File: src/rtl/comparator_pkg.sv
// Shared types and constants for the comparator BIST: state names, LFSR taps and seed,
// and the equality-forcing period.
package comparator_pkg;

    typedef enum logic [1:0] {
        IDLE  = 2'd0,
        WAIT  = 2'd1,
        CHECK = 2'd2,
        DONE  = 2'd3
    } state_e;

    // x^16 + x^14 + x^13 + x^11 + 1 -> feedback from bits 15, 13, 12, 10
    localparam logic [15:0] LFSR_POLY_TAPS  = 16'hB400;
    localparam logic [15:0] DEFAULT_SEED    = 16'hACE1;
    localparam int          EQ_FORCE_PERIOD = 4;

    function automatic logic [15:0] lfsr_next(input logic [15:0] s);
        return {s[14:0], ^(s & LFSR_POLY_TAPS)};
    endfunction

endpackage

File: src/rtl/comparator_bist_if.sv
// Operand/flag bus between the BIST and the magnitude comparator under test.
interface comparator_bist_if #(
    parameter int WIDTH = 4
);
    logic [WIDTH-1:0] A;
    logic [WIDTH-1:0] B;
    logic             C;
    logic             D;
    logic             E;

    modport master (output A, output B, input C, input D, input E);
    modport slave  (input A, input B, output C, output D, output E);
endinterface

File: src/rtl/bist_lfsr16.sv
// 16-bit Fibonacci LFSR; reset loads the seed, en advances one step.
module bist_lfsr16
    import comparator_pkg::*;
#(
    parameter logic [15:0] SEED = DEFAULT_SEED
) (
    input  logic        clk,
    input  logic        rst,
    input  logic        en,
    output logic [15:0] state
);

    logic [15:0] lfsr_q;
    logic [15:0] lfsr_d;

    always_comb begin
        lfsr_d = lfsr_q;
        if (en) begin
            lfsr_d = lfsr_next(lfsr_q);
        end
    end

    always_ff @(posedge clk or posedge rst) begin
        if (rst) begin
            lfsr_q <= SEED;
        end else begin
            lfsr_q <= lfsr_d;
        end
    end

    assign state = lfsr_q;

endmodule

File: src/rtl/comparator_bist.sv
// Self-test driver/checker for a magnitude comparator: drives LFSR operand pairs,
// waits SETTLE cycles, checks the C/D/E flags and reports a pass/fail summary.
module comparator_bist
    import comparator_pkg::*;
#(
    parameter int          WIDTH       = 4,
    parameter int          NUM_VECTORS = 16,
    parameter int          SETTLE      = 1,
    parameter logic [15:0] SEED        = 16'hACE1
) (
    input  logic                     clk,
    input  logic                     rst,
    input  logic                     start,
    comparator_bist_if.master        cmp,
    output logic                     busy,
    output logic                     done,
    output logic                     pass,
    output logic [7:0]               err_count,
    output logic [7:0]               vec_count
);

    localparam logic [1:0]  S_IDLE    = IDLE;
    localparam logic [1:0]  S_WAIT    = WAIT;
    localparam logic [1:0]  S_CHECK   = CHECK;
    localparam logic [1:0]  S_DONE    = DONE;
    localparam logic [15:0] SEED_EFF  = (SEED == 16'h0000) ? DEFAULT_SEED : SEED;
    localparam logic [3:0]  SETTLE_LD = 4'(SETTLE - 1);
    localparam logic [7:0]  LAST_VEC  = 8'(NUM_VECTORS - 1);
    localparam logic [7:0]  EQ_PER    = 8'(EQ_FORCE_PERIOD);

    logic [1:0]       state_q, state_d;
    logic [3:0]       settle_q, settle_d;
    logic [WIDTH-1:0] a_q, a_d;
    logic [WIDTH-1:0] b_q, b_d;
    logic             busy_q, busy_d;
    logic             done_q, done_d;
    logic             pass_q, pass_d;
    logic [7:0]       err_q, err_d;
    logic [7:0]       vec_q, vec_d;

    logic [15:0]      lfsr_state;
    logic             lfsr_unused;
    logic             load_vec;
    logic [7:0]       load_idx;
    logic [2:0]       exp_flags;
    logic             mismatch;
    logic [7:0]       err_next;

    bist_lfsr16 #(.SEED(SEED_EFF)) u_lfsr (
        .clk   (clk),
        .rst   (rst),
        .en    (load_vec),
        .state (lfsr_state)
    );

    // Only the low and high slices feed the operands; middle bits just circulate.
    assign lfsr_unused = ^lfsr_state;

    assign exp_flags = {a_q > b_q, a_q == b_q, a_q < b_q};
    assign mismatch  = ({cmp.C, cmp.D, cmp.E} != exp_flags);
    assign err_next  = (mismatch && (err_q != 8'hFF)) ? err_q + 8'd1 : err_q;

    always_comb begin
        state_d  = state_q;
        settle_d = settle_q;
        a_d      = a_q;
        b_d      = b_q;
        busy_d   = busy_q;
        done_d   = done_q;
        pass_d   = pass_q;
        err_d    = err_q;
        vec_d    = vec_q;
        load_vec = 1'b0;
        load_idx = 8'd0;

        case (state_q)
            S_IDLE, S_DONE: begin
                if (start) begin
                    load_vec = 1'b1;
                    load_idx = 8'd0;
                    err_d    = 8'd0;
                    vec_d    = 8'd0;
                    busy_d   = 1'b1;
                    done_d   = 1'b0;
                    pass_d   = 1'b0;
                    settle_d = SETTLE_LD;
                    state_d  = S_WAIT;
                end
            end
            S_WAIT: begin
                if (settle_q == 4'd0) begin
                    state_d = S_CHECK;
                end else begin
                    settle_d = settle_q - 4'd1;
                end
            end
            S_CHECK: begin
                err_d = err_next;
                vec_d = vec_q + 8'd1;
                if (vec_q == LAST_VEC) begin
                    busy_d  = 1'b0;
                    done_d  = 1'b1;
                    pass_d  = (err_next == 8'd0);
                    state_d = S_DONE;
                end else begin
                    load_vec = 1'b1;
                    load_idx = vec_q + 8'd1;
                    settle_d = SETTLE_LD;
                    state_d  = S_WAIT;
                end
            end
            default: state_d = S_IDLE;
        endcase

        // Every EQ_PER-th vector mirrors A onto B so the equality flag gets exercised.
        if (load_vec) begin
            a_d = lfsr_state[WIDTH-1:0];
            if ((load_idx % EQ_PER) == (EQ_PER - 8'd1)) begin
                b_d = lfsr_state[WIDTH-1:0];
            end else begin
                b_d = lfsr_state[15 -: WIDTH];
            end
        end
    end

    always_ff @(posedge clk or posedge rst) begin
        if (rst) begin
            state_q  <= S_IDLE;
            settle_q <= 4'd0;
            a_q      <= '0;
            b_q      <= '0;
            busy_q   <= 1'b0;
            done_q   <= 1'b0;
            pass_q   <= 1'b0;
            err_q    <= 8'd0;
            vec_q    <= 8'd0;
        end else begin
            state_q  <= state_d;
            settle_q <= settle_d;
            a_q      <= a_d;
            b_q      <= b_d;
            busy_q   <= busy_d;
            done_q   <= done_d;
            pass_q   <= pass_d;
            err_q    <= err_d;
            vec_q    <= vec_d;
        end
    end

    assign cmp.A     = a_q;
    assign cmp.B     = b_q;
    assign busy      = busy_q;
    assign done      = done_q;
    assign pass      = pass_q;
    assign err_count = err_q;
    assign vec_count = vec_q;

endmodule

File: src/flat_wrapper.sv
// flat-port wrapper written by rule: the top's interface ports become plain ports
module comparator_bist_flat import comparator_pkg::*;
#(
    parameter int          WIDTH       = 4,
    parameter int          NUM_VECTORS = 16,
    parameter int          SETTLE      = 1,
    parameter logic [15:0] SEED        = 16'hACE1
)
  (clk, rst, start, busy, done, pass, err_count, vec_count, cmp_A, cmp_B, cmp_C, cmp_D, cmp_E);
  comparator_bist_if #(.WIDTH(WIDTH)) cmp_i ();
  input  logic clk;
  input  logic rst;
  input  logic start;
  output logic busy;
  output logic done;
  output logic pass;
  output logic [7:0] err_count;
  output logic [7:0] vec_count;
  output wire logic [$bits(cmp_i.A)-1:0] cmp_A;
  output wire logic [$bits(cmp_i.B)-1:0] cmp_B;
  input wire logic [$bits(cmp_i.C)-1:0] cmp_C;
  input wire logic [$bits(cmp_i.D)-1:0] cmp_D;
  input wire logic [$bits(cmp_i.E)-1:0] cmp_E;
  assign cmp_A = cmp_i.A;
  assign cmp_B = cmp_i.B;
  assign cmp_i.C = cmp_C;
  assign cmp_i.D = cmp_D;
  assign cmp_i.E = cmp_E;
  comparator_bist #(.WIDTH(WIDTH), .NUM_VECTORS(NUM_VECTORS), .SETTLE(SETTLE), .SEED(SEED)) u_core (.clk(clk), .rst(rst), .start(start), .cmp(cmp_i), .busy(busy), .done(done), .pass(pass), .err_count(err_count), .vec_count(vec_count));
endmodule
File: config.mk
export PLATFORM = asap7
export DESIGN_NAME = comparator_bist_flat
export DESIGN_NICKNAME = d
export VERILOG_FILES = /design/src/rtl/comparator_pkg.sv /design/src/rtl/comparator_bist_if.sv /design/src/rtl/bist_lfsr16.sv /design/src/rtl/comparator_bist.sv /design/src/flat_wrapper.sv
export SDC_FILE = /design/constraint.sdc
export NUM_CORES = 1
export LEC_CHECK = 0
export BUFFER_PORTS_ARGS = -buffer_cell BUFx4_ASAP7_75t_R
export CORE_ASPECT_RATIO = 0.8
export CORE_MARGIN = 1.2
export CORE_UTILIZATION = 63
export CORNER = BC
export CTS_CLUSTER_DIAMETER = 30
export DETAILED_ROUTE_END_ITERATION = 12
export HOLD_SLACK_MARGIN = 12.0
export PLACE_DENSITY = 0.91
export SLEW_MARGIN = 20
export SYNTH_ARGS = -nofsm -noshare
export SYNTH_HDL_FRONTEND = slang
export SYNTH_SLANG_ARGS = --single-unit
File: constraint.sdc
# times in ps, capacitances in fF
create_clock -name clk -period 700 [get_ports clk]
set_input_delay 70 -clock clk [delete_from_list [all_inputs] [get_ports clk]]
set_output_delay 70 -clock clk [all_outputs]
set_load 3 [all_outputs]
-- Word level (Yosys, flattened, before mapping)
Cells that the tools add are included.
- register bits after elaboration: 49
- bits in latches: 0
- RAM bits: 0
- ROM bits: 0
- input port bits: 6
- output and inout bits: 27
- memories: 0
- $add $sub $neg: 3
- multiply operators: 0
- div/mod/pow operators: 0
- magnitude comparators: 2
- eq/ne operators: 13
- shift operators: 0
- multiplexer cells: 26
- bitwise logic cells: 0
- reduce and logical (&&, ||, !) cells: 11
- operators with widths (operator ; count):
    one-hot mux 8 bit (2 select lines) ; 2
    adder 8 x 1 -> 8 bit (second input constant) ; 2
    2-to-1 mux 4 bit ; 4
    2-to-1 mux 8 bit ; 2
    XOR reduction 16 bit ; 1
    one-hot mux 4 bit (3 select lines) ; 1
    2-to-1 mux 2 bit ; 5
    equality test 8 x 4 -> 1 bit (second input constant) ; 1
    logical NOT 8 bit ; 1
    inequality test 8 bit (second input constant) ; 1
    one-hot mux 1 bit (2 select lines) ; 4
    2-to-1 mux 1 bit ; 7
    equality test 2 bit (second input constant) ; 3
    inequality test 2 bit (second input constant) ; 3
    one-hot mux 2 bit (3 select lines) ; 1
    AND reduction 3 bit ; 2
    equality test 4 bit ; 1
    > comparator 4 bit ; 1
    logical NOT 4 bit ; 1
    less-than comparator 4 bit ; 1
    inequality test 2 x 1 -> 1 bit (second input constant) ; 2
    AND reduction 2 bit ; 2
    subtractor 4 x 1 -> 4 bit (second input constant) ; 1
    inequality test 3 bit ; 1
    other kinds (5) ; 5

-- Longest topological paths before layout
Gate-level depths: netlist of the first run.
- depth after elaboration: 7
- gate-level depth with buffers: 8
- depth with buffers taken out: 8

-- By module
A second synthesis of the first run with hierarchy kept.
- cells, all modules: 303
- area, all modules: 41.772 um2
- by module, submodules not included (module ; instances ; cells an instance ; area an instance (um2) ; sequential area each (um2)):
    comparator_bist ; 1 ; 230 ; 31.041 ; 12.510
    bist_lfsr16 ; 1 ; 73 ; 10.731 ; 6.065

-- Worst setup path after synthesis of the first run
No wires, ideal clock.
- kind: register to register
- start: register u_core.u_lfsr.state[4] (netlist name)
- end: register u_core.err_q[4], in the netlist u_core.err_count[4]
- data arrival time: 242.9 ps
- data required time: 685.5 ps
- slack: 442.6 ps
- cell stages (with the launch flop): 9
- path buffers: 0
- clock period less this slack: 257.4 ps
- cell sequence: DFFASRHQNx1 -> XNOR2x1 -> AND4x1 -> OR2x2 -> NOR3x1 -> AOI221x1 -> AND4x1 -> AND5x1 -> OR3x2
- RTL lines (item ; line ; text):
    to (signal assigned) ; comparator_bist.sv:145 ; err_q <= err_d;
    to (decl) ; comparator_bist.sv:38 ; logic [7:0] err_q, err_d;

==> results of run 1 <==
-- Yosys cell counts, drive strengths merged --
master | n | area [µm²]
AND2 | 19 | 1.662
AND3 | 12 | 1.050
AND4 | 7 | 0.7436
AND5 | 1 | 0.1166
AO21 | 24 | 2.100
AO22 | 1 | 0.1312
AO221 | 2 | 0.3062
AO31 | 2 | 0.4666
AO32 | 3 | 0.3499
AOI21 | 12 | 1.400
AOI22 | 2 | 0.2916
AOI221 | 2 | 0.4082
BUF | 10 | 0.7290
DFFASRHQN | 45 | 17.06
INV | 41 | 1.852
MAJ | 2 | 0.2624
NAND2 | 22 | 1.925
NAND3 | 1 | 0.1604
NOR2 | 4 | 0.3499
NOR3 | 1 | 0.1604
OA21 | 12 | 1.225
OA211 | 6 | 0.6998
OAI21 | 8 | 0.9331
OAI22 | 1 | 0.1458
OR2 | 5 | 0.4374
OR3 | 14 | 1.239
OR4 | 4 | 0.4082
TIEHI | 1 | 0.04374
XNOR2 | 8 | 1.327
XOR2 | 2 | 0.3208
-- cell families after synthesis --
family,Yosys count,synth area share (%)
AO/OA/AOI/OAI,75,22.08
flip-flops,45,44.54
buffers and inverters,51,6.738
other,1,0.1142
XOR/XNOR,10,4.301
adder cells (fa/ha/maj),2,0.6852
AND/OR/NAND/NOR,90,21.55
-- worst max path at each step --
| stage | endpoint | slack (ps) | cells past startpoint |
|---|---|---|---|
| after floorplan | u_core.err_count[4] | 443 | 8 |
| after global placement | u_core.err_count[4] | 430 | 8 |
| after detailed placement | u_core.err_count[4] | 427 | 8 |
| after CTS | u_core.err_count[4] | 423 | 8 |
| after global routing | u_core.err_count[4] | 413 | 8 |
| final | u_core.err_count[4] | 422 | 8 |
-- sequential cells by signal (all words and copies together) (netlist names) --
register,cells
u_core.u_lfsr.state,16
u_core.err_count,8
u_core.vec_count,8
u_core.cmp.B,4
u_core.settle_q,4
u_core.state_q,2
u_core.busy,1
u_core.done,1
u_core.pass,1
-- worst reg2reg max path, stage by stage, from the launching register on --
cell	delay, ps
DFFASRHQNx1_ASAP7_75t_R	61
XNOR2x1_ASAP7_75t_R	20
AND4x1_ASAP7_75t_R	26
OR2x2_ASAP7_75t_R	18
NOR3x1_ASAP7_75t_R	14
AOI221x1_ASAP7_75t_R	45
AND4x1_ASAP7_75t_R	39
AND5x1_ASAP7_75t_R	32
OR3x2_ASAP7_75t_R	13
-- per-stage QoR --
step	setup WS, ps	hold slack [ps]	power, mW
after global placement	429.8	38.35	0.1609
after CTS	422.5	39.62	0.2233
after floorplan	442.6	37.52	0.1442
after global routing	413.4	41.66	0.2295
after detailed placement	427.5	38.95	0.1616
final	422.3	39.28	0.2224
-- report_power, final --
part	switching, mW	internal [mW]
clock	0.0305	0.0322
combinational	0.0345	0.0371
sequential	0.00982	0.0781
-- routing by layer --
layer,vias to the layer above,wire length [µm]
M1,1025,-
M2,1489,244
M3,180,349
M4,29,70
M5,0,23
M6,0,0
M7,-,0
-- layout make-up --
class | instances | area share, %
Tie cell | 45 | 4.335
Multi-Input combinational cell | 177 | 41.01
Tap cell | 50 | 3.211
Clock buffer | 8 | 2.087
Timing Repair Buffer | 34 | 7.707
Sequential cell | 45 | 37.57
Inverter | 41 | 4.078
-- cell usage in the layout (no fill, tap or decap), types with 2 or more instances in the layout --
cell and instances:
INVx2_ASAP7_75t_R 2, OR2x2_ASAP7_75t_R 5, DFFASRHQNx1_ASAP7_75t_R 45, XOR2x2_ASAP7_75t_R 2, NAND2x1_ASAP7_75t_R 22, OR4x1_ASAP7_75t_R 4
AOI221x1_ASAP7_75t_R 2, MAJx2_ASAP7_75t_R 2, OA211x2_ASAP7_75t_R 6, XNOR2x1_ASAP7_75t_R 3, NOR2x1_ASAP7_75t_R 4, OR3x1_ASAP7_75t_R 13
OA21x2_ASAP7_75t_R 12, AND4x1_ASAP7_75t_R 5, INVx1_ASAP7_75t_R 38, AO32x1_ASAP7_75t_R 3, BUFx4_ASAP7_75t_R 32, AO31x2_ASAP7_75t_R 2
XNOR2x2_ASAP7_75t_R 5, AND3x1_ASAP7_75t_R 12, AO21x1_ASAP7_75t_R 24, BUFx8_ASAP7_75t_R 2, TIEHIx1_ASAP7_75t_R 45, AND4x2_ASAP7_75t_R 2
BUFx2_ASAP7_75t_R 5, OAI21x1_ASAP7_75t_R 8, AOI22x1_ASAP7_75t_R 2, AND2x2_ASAP7_75t_R 19, AOI21x1_ASAP7_75t_R 12
==> impl_metrics.prom, run 1 <==
# TYPE chip_impl_metric gauge
chip_impl_info{name="status",value="finished clean"} 1
chip_impl_metric{name="utilization",unit="%"} 77.85
chip_impl_metric{name="distinct_cell_type_count_after_synthesis",unit=""} 36
chip_impl_metric{name="critPathMaxStageDelay",unit="ps"} 61
chip_impl_metric{name="dp_cells",unit=""} 391
chip_impl_metric{name="fill_cells",unit=""} 301
chip_impl_info{name="timing.critical_path.from_type",value="flop"} 1
chip_impl_info{name="setup_cp_type",value="flop to flop"} 1
chip_impl_metric{name="tightestPinTransition",unit="ps"} 113.4
chip_impl_info{name="hold_end",value="u_core.u_lfsr.state[10]"} 1
chip_impl_metric{name="clock_transition_at_the_register_clock_pins_on_the_worst_setup_and_hold_paths_after_cts",unit="ps"} 29
chip_impl_metric{name="worst_ep_required_time",unit="ps"} 729
chip_impl_metric{name="synth.yosys.warnings",unit=""} 1
chip_impl_metric{name="ir_worst_vdd",unit="mV"} 1.720
chip_impl_metric{name="stdcell_area",unit="µm²"} 45.40
chip_impl_metric{name="cts.htree.levels",unit=""} 2
chip_impl_info{name="crit_chain",value="XNOR2x1 > AND4x1 > OR2x2 > NOR3x1 > AOI221x1 > AND4x1 > AND5x1 > OR3x2"} 1
chip_impl_metric{name="globalplace.congestion",unit=""} 0.5838
chip_impl_metric{name="fin_setup_tns",unit="ps"} 0
chip_impl_metric{name="globalRoute.totalOverflow",unit=""} 0
chip_impl_metric{name="timing.fmax",unit="MHz"} 3601
chip_impl_metric{name="worst_clock_skew_on_the_final_layout",unit="ps"} 4.059
chip_impl_metric{name="slew_headroom",unit="%"} 64.57
chip_impl_metric{name="placement_rows",unit=""} 25
chip_impl_metric{name="synth_cells",unit=""} 274
chip_impl_metric{name="drt_pass1_iterations",unit=""} 3
chip_impl_info{name="cpMaxStageDelayCell",value="DFFASRHQNx1_ASAP7_75t_R"} 1
chip_impl_info{name="hp-class",value="flop to flop"} 1
chip_impl_metric{name="cts_setup_buffers",unit=""} 0
chip_impl_metric{name="final_layout_size_suffix_gt1_share",unit="%"} 29.14
chip_impl_metric{name="width_of_the_chip",unit="µm"} 11.12
chip_impl_metric{name="yosysSeqAreaShare",unit="%"} 44.54
chip_impl_metric{name="worst-endpoint-arrival",unit="ps"} 307
chip_impl_metric{name="crit_buf_inv",unit=""} 0
chip_impl_metric{name="dpl-instance-area",unit="µm²"} 44.31
chip_impl_info{name="r2r_start",value="u_core.u_lfsr.state[2]"} 1
chip_impl_info{name="cp-end-kind",value="flop"} 1
chip_impl_info{name="grt-busiest-layer",value="M2"} 1
chip_impl_metric{name="number_of_global_route_vias_before_repair",unit=""} 2463
chip_impl_metric{name="slew_viol_final",unit=""} 0
chip_impl_metric{name="cts.path.max_buffers",unit=""} 2
chip_impl_metric{name="multi_input_area",unit="µm²"} 18.62
chip_impl_metric{name="global_route_usage_over_all_layers",unit="%"} 8.410
chip_impl_metric{name="routedWlPerCell",unit="µm"} 1.720
chip_impl_metric{name="dp_hpwl",unit="µm"} 506.5
chip_impl_metric{name="timing.reg2reg.setup_slack",unit="ps"} 422
chip_impl_info{name="crit_start",value="u_core.u_lfsr.state[2]"} 1
chip_impl_metric{name="final_cell_count_no_fill",unit=""} 400
chip_impl_metric{name="finalHoldViolations",unit=""} 0
chip_impl_metric{name="finalWirelength",unit="µm"} 688
chip_impl_info{name="grt_setup_unrepaired",value="no"} 1
chip_impl_metric{name="sequential_cell_area",unit="µm²"} 17.06
chip_impl_metric{name="worst-r2r-cell-count",unit=""} 8
chip_impl_metric{name="drv_cap",unit=""} 0
chip_impl_metric{name="pin_count_of_the_biggest_net_entering_global_routing",unit=""} 46
chip_impl_metric{name="post-route-min-period",unit="ps"} 277.7
chip_impl_info{name="r2r_end",value="u_core.err_count[4]"} 1
chip_impl_metric{name="worstHoldPathCells",unit=""} 1
chip_impl_metric{name="detailedRoute.firstIterationViolations",unit=""} 108
chip_impl_info{name="most_frequent_cp_cell",value="AND4x1_ASAP7_75t_R"} 1
chip_impl_metric{name="grt_use_m2",unit="%"} 19.16
chip_impl_metric{name="cts.repair.resized",unit=""} 0
chip_impl_info{name="cp_delay_by_family_top",value="simple AND/OR/NAND/NOR gates"} 1
chip_impl_info{name="tritoncts_clock_tree",value="done"} 1
chip_impl_metric{name="yosys_register_bits",unit=""} 45
chip_impl_info{name="clock-root-buffer",value="BUFx2_ASAP7_75t_R"} 1
chip_impl_metric{name="global_route_wire_length_before_repair",unit="µm"} 1147
chip_impl_metric{name="cts_made_buffers",unit=""} 5
chip_impl_metric{name="mappedNetlistArea",unit="µm²"} 38.30
chip_impl_metric{name="final_layout_net_count",unit=""} 355
chip_impl_metric{name="power.leakage",unit="nW"} 27.68
chip_impl_metric{name="core_area",unit="µm²"} 58.32
chip_impl_metric{name="vias",unit=""} 2723
chip_impl_metric{name="via_per_inst",unit=""} 6.808
chip_impl_metric{name="detail-route-antenna-nets",unit=""} 0
chip_impl_metric{name="place.port_buffers",unit=""} 32
chip_impl_metric{name="antenna-diode-count",unit=""} 0
chip_impl_metric{name="areaGrowthSynthToFinish",unit="%"} 18.54
chip_impl_metric{name="grtUsagem4",unit="%"} 2.209
chip_impl_metric{name="crit_path_max_fanout",unit=""} 9
chip_impl_metric{name="post-route-period-util",unit="%"} 39.67
chip_impl_metric{name="clock_latency_reported_for_the_late_side_of_the_worst_skew_pair",unit="ps"} 41
chip_impl_metric{name="route.detailed.drc",unit=""} 0
chip_impl_metric{name="ios",unit=""} 33
chip_impl_metric{name="clock_sink_count",unit=""} 45
chip_impl_metric{name="m3_routing_resource_usage_after_global_routing",unit="%"} 16.95
chip_impl_metric{name="post_synthesis_mean_instance_area",unit="µm²"} 0.1398
chip_impl_info{name="hold_path_startpoint",value="u_core.u_lfsr.state[9]"} 1
chip_impl_metric{name="start_util",unit="%"} 65.68
chip_impl_metric{name="die_h",unit="µm"} 9.374
chip_impl_metric{name="setup_viol",unit=""} 0
chip_impl_metric{name="cts_hold_buffers",unit=""} 0
chip_impl_metric{name="die_area",unit="µm²"} 104.2
chip_impl_metric{name="powerDensity",unit="nW/µm²"} 4898
No activity file was read; power rests on OpenSTA's default activity.
==> inputs of run 2 (changes only) <==
Settings changed: CORE_UTILIZATION 63 to 59, PLACE_DENSITY 0.91 to 0.87.
Clock period 700 ps to 280 ps, I/O delays scaled along.
==> impl_metrics.prom, run 2 (synthesis gave the netlist of run 1 again) <==
# TYPE chip_impl_metric gauge
chip_impl_info{name="status",value="finished clean"} 1
chip_impl_metric{name="worst_ep_required_time",unit="ps"} 309
chip_impl_metric{name="internal_power",unit="mW"} 0.3337
chip_impl_metric{name="timing.final.ws_setup",unit="ps"} 26.18
chip_impl_metric{name="relative_contribution_of_combinational_cells_to_total_power",unit="%"} 34.9
chip_impl_info{name="clock-root-buffer",value="BUFx2_ASAP7_75t_R"} 1
chip_impl_info{name="hold_path_startpoint",value="start"} 1
chip_impl_metric{name="power.sequential.fraction",unit="%"} 42.5
chip_impl_info{name="timing.critical_path.from_type",value="flop"} 1
chip_impl_info{name="r2r_start",value="u_core.u_lfsr.state[4]"} 1
chip_impl_metric{name="cts.htree.levels",unit=""} 2
chip_impl_metric{name="dp_cells",unit=""} 399
chip_impl_metric{name="power.leakage",unit="nW"} 27.84
chip_impl_metric{name="ir_worst_vdd",unit="mV"} 5.684
chip_impl_metric{name="global_route_usage_over_all_layers",unit="%"} 7.984
chip_impl_metric{name="cts.repair.resized",unit=""} 0
chip_impl_metric{name="finalHoldViolations",unit=""} 0
chip_impl_metric{name="clock_latency_reported_for_the_late_side_of_the_worst_skew_pair",unit="ps"} 40
chip_impl_metric{name="final_layout_size_suffix_gt1_share",unit="%"} 29.94
chip_impl_metric{name="slew_headroom",unit="%"} 56.16
chip_impl_metric{name="global_route_wire_length_before_repair",unit="µm"} 1157
chip_impl_metric{name="place_ws",unit="ps"} 30.37
chip_impl_metric{name="ios",unit=""} 33
chip_impl_metric{name="number_of_global_route_vias_before_repair",unit=""} 2519
chip_impl_metric{name="timing.reg2reg.setup_slack",unit="ps"} 26
chip_impl_metric{name="place.port_buffers",unit=""} 32
chip_impl_metric{name="tightestPinTransition",unit="ps"} 140.3
chip_impl_metric{name="clock_sink_count",unit=""} 45
chip_impl_metric{name="crit_buf_inv",unit=""} 0
chip_impl_info{name="r2r_end",value="u_core.err_count[4]"} 1
chip_impl_info{name="cp_delay_by_family_top",value="simple AND/OR/NAND/NOR gates"} 1
chip_impl_metric{name="crit_path_max_fanout",unit=""} 6
chip_impl_metric{name="worst_clock_skew_on_the_final_layout",unit="ps"} 4.111
chip_impl_metric{name="die_h",unit="µm"} 9.606
chip_impl_info{name="hold_end",value="u_core.err_count[5]"} 1
chip_impl_metric{name="antenna-diode-count",unit=""} 0
chip_impl_metric{name="globalRoute.totalOverflow",unit=""} 0
chip_impl_info{name="cpMaxStageDelayCell",value="DFFASRHQNx1_ASAP7_75t_R"} 1
chip_impl_metric{name="switchingPower",unit="mW"} 0.1844
chip_impl_metric{name="powerDensity",unit="nW/µm²"} 11390
chip_impl_metric{name="power",unit="mW"} 0.5181
chip_impl_metric{name="final_cell_count_no_fill",unit=""} 406
chip_impl_metric{name="dp_hpwl",unit="µm"} 537.6
chip_impl_metric{name="drt_pass1_iterations",unit=""} 4
chip_impl_metric{name="cts_hold_buffers",unit=""} 0
chip_impl_metric{name="detail-route-antenna-nets",unit=""} 0
chip_impl_metric{name="worst-endpoint-arrival",unit="ps"} 282
chip_impl_info{name="setup_cp_type",value="flop to flop"} 1
chip_impl_metric{name="finalWirelength",unit="µm"} 694
chip_impl_info{name="tritoncts_clock_tree",value="done"} 1
chip_impl_metric{name="stdcell_area",unit="µm²"} 45.50
chip_impl_info{name="most_frequent_cp_cell",value="AND4x1_ASAP7_75t_R"} 1
chip_impl_metric{name="cts_made_buffers",unit=""} 5
chip_impl_metric{name="die_area",unit="µm²"} 109.6
chip_impl_metric{name="core_area",unit="µm²"} 62.93
chip_impl_metric{name="drv_cap",unit=""} 0
chip_impl_info{name="crit_chain",value="XNOR2x1 > AND4x1 > OR2x2 > NOR3x1 > AOI221x1 > AND4x1 > AND5x1 > OR3x2"} 1
chip_impl_metric{name="areaGrowthSynthToFinish",unit="%"} 18.80
chip_impl_metric{name="placement_rows",unit=""} 26
chip_impl_metric{name="cts_setup_buffers",unit=""} 0
chip_impl_metric{name="power_frac_clock",unit="%"} 22.6
chip_impl_metric{name="largest_register_ff_count",unit=""} 16
chip_impl_metric{name="globalplace.congestion",unit=""} 0.5747
chip_impl_metric{name="start_util",unit="%"} 60.87
chip_impl_metric{name="route.detailed.drc",unit=""} 0
chip_impl_metric{name="worstHoldPathCells",unit=""} 3
chip_impl_metric{name="clock_transition_at_the_register_clock_pins_on_the_worst_setup_and_hold_paths_after_cts",unit="ps"} 29
chip_impl_metric{name="slew_viol_final",unit=""} 0
chip_impl_metric{name="detailedRoute.firstIterationViolations",unit=""} 24
chip_impl_metric{name="routedWlPerCell",unit="µm"} 1.709
chip_impl_metric{name="pin_count_of_the_biggest_net_entering_global_routing",unit=""} 26
chip_impl_metric{name="post-route-min-period",unit="ps"} 253.8
chip_impl_info{name="mostFrequentLayoutCells",value="45 x DFFASRHQNx1_ASAP7_75t_R, 45 x TIEHIx1_ASAP7_75t_R, 38 x INVx1_ASAP7_75t_R, 32 x BUFx4_ASAP7_75t_R, 24 x AO21x1_ASAP7_75t_R"} 1
chip_impl_info{name="grt_setup_unrepaired",value="no"} 1
chip_impl_info{name="cp-end-kind",value="flop"} 1
chip_impl_metric{name="vias",unit=""} 2731
chip_impl_metric{name="dpl-instance-area",unit="µm²"} 44.89
chip_impl_metric{name="width_of_the_chip",unit="µm"} 11.41
chip_impl_metric{name="via_per_inst",unit=""} 6.727
chip_impl_metric{name="sw_frac_of_total",unit="%"} 35.59
chip_impl_metric{name="fin_setup_tns",unit="ps"} 0
chip_impl_metric{name="post-route-period-util",unit="%"} 90.65
chip_impl_metric{name="final_layout_net_count",unit=""} 360
chip_impl_metric{name="setup_viol",unit=""} 0
chip_impl_metric{name="cts.path.max_buffers",unit=""} 2
chip_impl_info{name="hp-class",value="input port to flop"} 1
chip_impl_metric{name="worst-r2r-cell-count",unit=""} 8
chip_impl_metric{name="timing.fmax",unit="MHz"} 3940
chip_impl_metric{name="critPathMaxStageDelay",unit="ps"} 58
[run 2: per-stage QoR]
stage          util, %  hold WS, ps
3_5_place_dp     71.34        38.75
2_1_floorplan        -        37.52
3_3_place_gp     71.34        38.43
4_1_cts          72.31        20.13
5_1_grt          72.31        19.27
6_report         72.31        20.68
[run 2: routing by layer]
metal | part of all wire, % | GRT usage [%] | wire length [µm]
M5 | 3.0 | 1.802 | 21
M6 | 0 | 0 | 0
M2 | 36 | 18.15 | 247
M7 | 0 | 0 | 0
M4 | 11 | 2.106 | 77
M3 | 50 | 16.55 | 347
[run 2: cell type report]
cell class | instances | area, µm²
clock buffers | 7 | 0.6124
fillers | 334 | 17.42
inverters | 41 | 1.852
multi-input cells | 177 | 18.62
flip-flops and latches | 45 | 17.06
well taps | 52 | 1.516
tie cells | 45 | 1.968
repair buffers | 39 | 3.878
[run 2: how the worst max path moves through the flow]
| stage | slack (ps) | cells after the start | to | from |
|---|---|---|---|---|
| 6_report | 26 | 8 | u_core.err_count[4] | u_core.u_lfsr.state[4] |
| 5_1_grt | 19 | 8 | u_core.err_count[4] | u_core.u_lfsr.state[4] |
| 4_1_cts | 27 | 8 | u_core.err_count[4] | u_core.u_lfsr.state[4] |
| 3_5_place_dp | 30 | 8 | u_core.err_count[4] | u_core.u_lfsr.state[4] |
| 3_3_place_gp | 32 | 8 | u_core.err_count[4] | u_core.u_lfsr.state[4] |
| 2_1_floorplan | 23 | 8 | u_core.err_count[4] | u_core.u_lfsr.state[4] |
[run 2: worst min-delay path, stage by stage]
cell and delay, ps:
BUFx4_ASAP7_75t_R 17, MAJx2_ASAP7_75t_R 22, OAI22x1_ASAP7_75t_R 7
[run 2: power groups by stage]
stage | logic (mW) | registers (mW) | clock network, mW
finish | 0.181 | 0.220 | 0.117
global route | 0.189 | 0.222 | 0.125
CTS | 0.181 | 0.220 | 0.119
detailed placement | 0.180 | 0.226 | 0
global placement | 0.179 | 0.225 | 0
floorplan | 0.139 | 0.222 | 0
==> inputs of run 3 (changes only) <==
Settings changed: RECOVER_POWER set to 50.
==> impl_metrics.prom, run 3 (synthesis gave the netlist of run 1 again) <==
# TYPE chip_impl_metric gauge
chip_impl_info{name="status",value="finished clean"} 1
chip_impl_metric{name="cts.repair.resized",unit=""} 0
chip_impl_info{name="cpMaxStageDelayCell",value="DFFASRHQNx1_ASAP7_75t_R"} 1
chip_impl_metric{name="global_route_usage_over_all_layers",unit="%"} 7.984
chip_impl_metric{name="route.detailed.drc",unit=""} 0
chip_impl_metric{name="internal_power",unit="mW"} 0.3334
chip_impl_info{name="hold_end",value="u_core.err_count[5]"} 1
chip_impl_metric{name="vias",unit=""} 2753
chip_impl_info{name="hp-class",value="input port to flop"} 1
chip_impl_info{name="hold_path_startpoint",value="start"} 1
chip_impl_metric{name="placement_rows",unit=""} 26
chip_impl_metric{name="place.port_buffers",unit=""} 32
chip_impl_metric{name="timing.fmax",unit="MHz"} 3924
chip_impl_metric{name="ir_worst_vdd",unit="mV"} 5.711
chip_impl_metric{name="finalWirelength",unit="µm"} 697
chip_impl_metric{name="post-route-period-util",unit="%"} 91.01
chip_impl_metric{name="global_route_wire_length_before_repair",unit="µm"} 1157
chip_impl_metric{name="number_of_global_route_vias_before_repair",unit=""} 2519
chip_impl_metric{name="globalRoute.totalOverflow",unit=""} 0
chip_impl_metric{name="timing.reg2reg.setup_slack",unit="ps"} 25
chip_impl_metric{name="slew_viol_final",unit=""} 0
chip_impl_metric{name="setup_viol",unit=""} 0
chip_impl_metric{name="via_per_inst",unit=""} 6.781
chip_impl_metric{name="width_of_the_chip",unit="µm"} 11.41
chip_impl_metric{name="pin_count_of_the_biggest_net_entering_global_routing",unit=""} 26
chip_impl_info{name="r2r_start",value="u_core.u_lfsr.state[4]"} 1
chip_impl_metric{name="utilization",unit="%"} 72.22
chip_impl_metric{name="drt_pass1_iterations",unit=""} 2
chip_impl_metric{name="detail-route-antenna-nets",unit=""} 0
chip_impl_metric{name="hold-worst-slack",unit="ps"} 20.01
chip_impl_metric{name="areaGrowthSynthToFinish",unit="%"} 18.65
chip_impl_metric{name="cts_made_buffers",unit=""} 5
chip_impl_metric{name="slew_headroom",unit="%"} 56.55
chip_impl_metric{name="sequential_cell_area",unit="µm²"} 17.06
chip_impl_info{name="clock-root-buffer",value="BUFx2_ASAP7_75t_R"} 1
chip_impl_metric{name="dr_wl_m4",unit="µm"} 75
chip_impl_metric{name="worst-endpoint-arrival",unit="ps"} 283
chip_impl_metric{name="finalHoldViolations",unit=""} 0
chip_impl_metric{name="cts_hold_buffers",unit=""} 0
chip_impl_metric{name="antenna-diode-count",unit=""} 0
chip_impl_metric{name="worst_clock_skew_on_the_final_layout",unit="ps"} 3.904
chip_impl_info{name="cp-end-kind",value="flop"} 1
chip_impl_metric{name="tightestPinTransition",unit="ps"} 139.1
chip_impl_info{name="mostFrequentLayoutCells",value="45 x DFFASRHQNx1_ASAP7_75t_R, 45 x TIEHIx1_ASAP7_75t_R, 40 x INVx1_ASAP7_75t_R, 32 x BUFx4_ASAP7_75t_R, 24 x AO21x1_ASAP7_75t_R"} 1
chip_impl_metric{name="die_h",unit="µm"} 9.606
chip_impl_metric{name="start_util",unit="%"} 60.87
chip_impl_metric{name="dp_hpwl",unit="µm"} 537.6
chip_impl_metric{name="routedWlPerCell",unit="µm"} 1.717
chip_impl_info{name="r2r_end",value="u_core.err_count[4]"} 1
chip_impl_metric{name="cts.path.max_buffers",unit=""} 2
chip_impl_metric{name="cts.htree.levels",unit=""} 2
chip_impl_metric{name="largest_register_ff_count",unit=""} 16
chip_impl_metric{name="crit_buf_inv",unit=""} 0
chip_impl_metric{name="clock_transition_at_the_register_clock_pins_on_the_worst_setup_and_hold_paths_after_cts",unit="ps"} 29
chip_impl_info{name="most_frequent_cp_cell",value="AND4x1_ASAP7_75t_R"} 1
chip_impl_metric{name="die_area",unit="µm²"} 109.6
chip_impl_metric{name="post-route-min-period",unit="ps"} 254.8
chip_impl_metric{name="detailedRoute.firstIterationViolations",unit=""} 53
chip_impl_metric{name="clock_latency_reported_for_the_late_side_of_the_worst_skew_pair",unit="ps"} 40
chip_impl_info{name="grt_setup_unrepaired",value="no"} 1
chip_impl_metric{name="worst-r2r-cell-count",unit=""} 8
chip_impl_metric{name="power.leakage",unit="nW"} 27.74
chip_impl_metric{name="wl_m2",unit="µm"} 248
chip_impl_metric{name="power_frac_clock",unit="%"} 22.7
chip_impl_metric{name="clock_sink_count",unit=""} 45
chip_impl_metric{name="worst_ep_required_time",unit="ps"} 309
chip_impl_metric{name="cts_setup_buffers",unit=""} 0
chip_impl_metric{name="drv_cap",unit=""} 0
chip_impl_metric{name="ios",unit=""} 33
chip_impl_metric{name="multi_input_area",unit="µm²"} 18.62
chip_impl_metric{name="relative_contribution_of_combinational_cells_to_total_power",unit="%"} 34.8
chip_impl_info{name="timing.critical_path.from_type",value="flop"} 1
chip_impl_metric{name="critPathMaxStageDelay",unit="ps"} 58
chip_impl_metric{name="switchingPower",unit="mW"} 0.1851
chip_impl_metric{name="fin_setup_tns",unit="ps"} 0
chip_impl_metric{name="sw_frac_of_total",unit="%"} 35.69
chip_impl_info{name="setup_cp_type",value="flop to flop"} 1
chip_impl_info{name="cp_delay_by_family_top",value="simple AND/OR/NAND/NOR gates"} 1
chip_impl_metric{name="fill_cells",unit=""} 337
chip_impl_metric{name="worstHoldPathCells",unit=""} 3
chip_impl_metric{name="core_area",unit="µm²"} 62.93
chip_impl_metric{name="power.sequential.fraction",unit="%"} 42.5
chip_impl_metric{name="globalplace.congestion",unit=""} 0.5747
chip_impl_metric{name="final_layout_net_count",unit=""} 360
chip_impl_metric{name="crit_path_max_fanout",unit=""} 6
chip_impl_metric{name="m3_wirelength",unit="µm"} 352
chip_impl_info{name="tritoncts_clock_tree",value="done"} 1
chip_impl_metric{name="powerDensity",unit="nW/µm²"} 11410
chip_impl_info{name="crit_chain",value="XNOR2x1 > AND4x1 > OR2x2 > NOR3x1 > AOI221x1 > AND4x1 > AND5x1 > OR3x2"} 1
chip_impl_metric{name="final_layout_size_suffix_gt1_share",unit="%"} 29.38
-- run 3: cell types whose count changed in the layout (fill, tap and decap cells not counted) --
cell / previous run / this run
INVx2_ASAP7_75t_R: 2 / 0
BUFx2_ASAP7_75t_R: 6 / 8
BUFx3_ASAP7_75t_R: 7 / 5
INVx1_ASAP7_75t_R: 38 / 40
-- run 3: how the worst max path moves through the flow --
| stage | cells after the start | start | endpoint | slack [ps] |
|---|---|---|---|---|
| after floorplan | 8 | u_core.u_lfsr.state[4] | u_core.err_count[4] | 23 |
| after detailed placement | 8 | u_core.u_lfsr.state[4] | u_core.err_count[4] | 30 |
| after global routing | 8 | u_core.u_lfsr.state[4] | u_core.err_count[4] | 19 |
| final | 8 | u_core.u_lfsr.state[4] | u_core.err_count[4] | 25 |
| after global placement | 8 | u_core.u_lfsr.state[4] | u_core.err_count[4] | 32 |
| after CTS | 8 | u_core.u_lfsr.state[4] | u_core.err_count[4] | 27 |
-- run 3: layout make-up --
cell class / instances / share of cell area [%]
Tie cell: 45 / 4.331
Inverter: 41 / 4.010
Timing Repair Buffer: 39 / 8.470
Clock buffer: 7 / 1.347
Sequential cell: 45 / 37.54
Multi-Input combinational cell: 177 / 40.97
Tap cell: 52 / 3.337
-- run 3: power by group through the flow --
stage / Combinational, mW / Clock [mW] / Sequential [mW]
2_1_floorplan: 0.139 / 0 / 0.222
3_3_place_gp: 0.179 / 0 / 0.225
3_5_place_dp: 0.180 / 0 / 0.226
4_1_cts: 0.181 / 0.119 / 0.220
5_1_grt: 0.189 / 0.125 / 0.222
6_report: 0.181 / 0.118 / 0.220
-- run 3: tightest hold or removal path: cells and delay by family --
kind                     cells  cell delay [ps]
AO/OA/AOI/OAI                1                7
buffers and inverters        1               17
adder cells (fa/ha/maj)      1               22
-- run 3: metal layers --
layer	up-vias	GRT usage (%)	part of all wire, %
M1	1036	-	-
M2	1501	18.15	36
M3	189	16.55	51
M4	27	2.106	11
M5	0	1.802	2.9
M6	0	0	0
M7	-	0	0
-- run 3: metrics by stage --
step                instance area, µm²  power (mW)  std cells  setup slack, ps
finish                           45.45      0.5185        406            25.18
detailed placement               44.89      0.4059        399            30.37
floorplan                        40.23      0.3606        318            22.62
CTS                              45.50      0.5199        406            26.60
global route                     45.45      0.5351        406            19.25
global placement                 44.89      0.4044        399            32.38
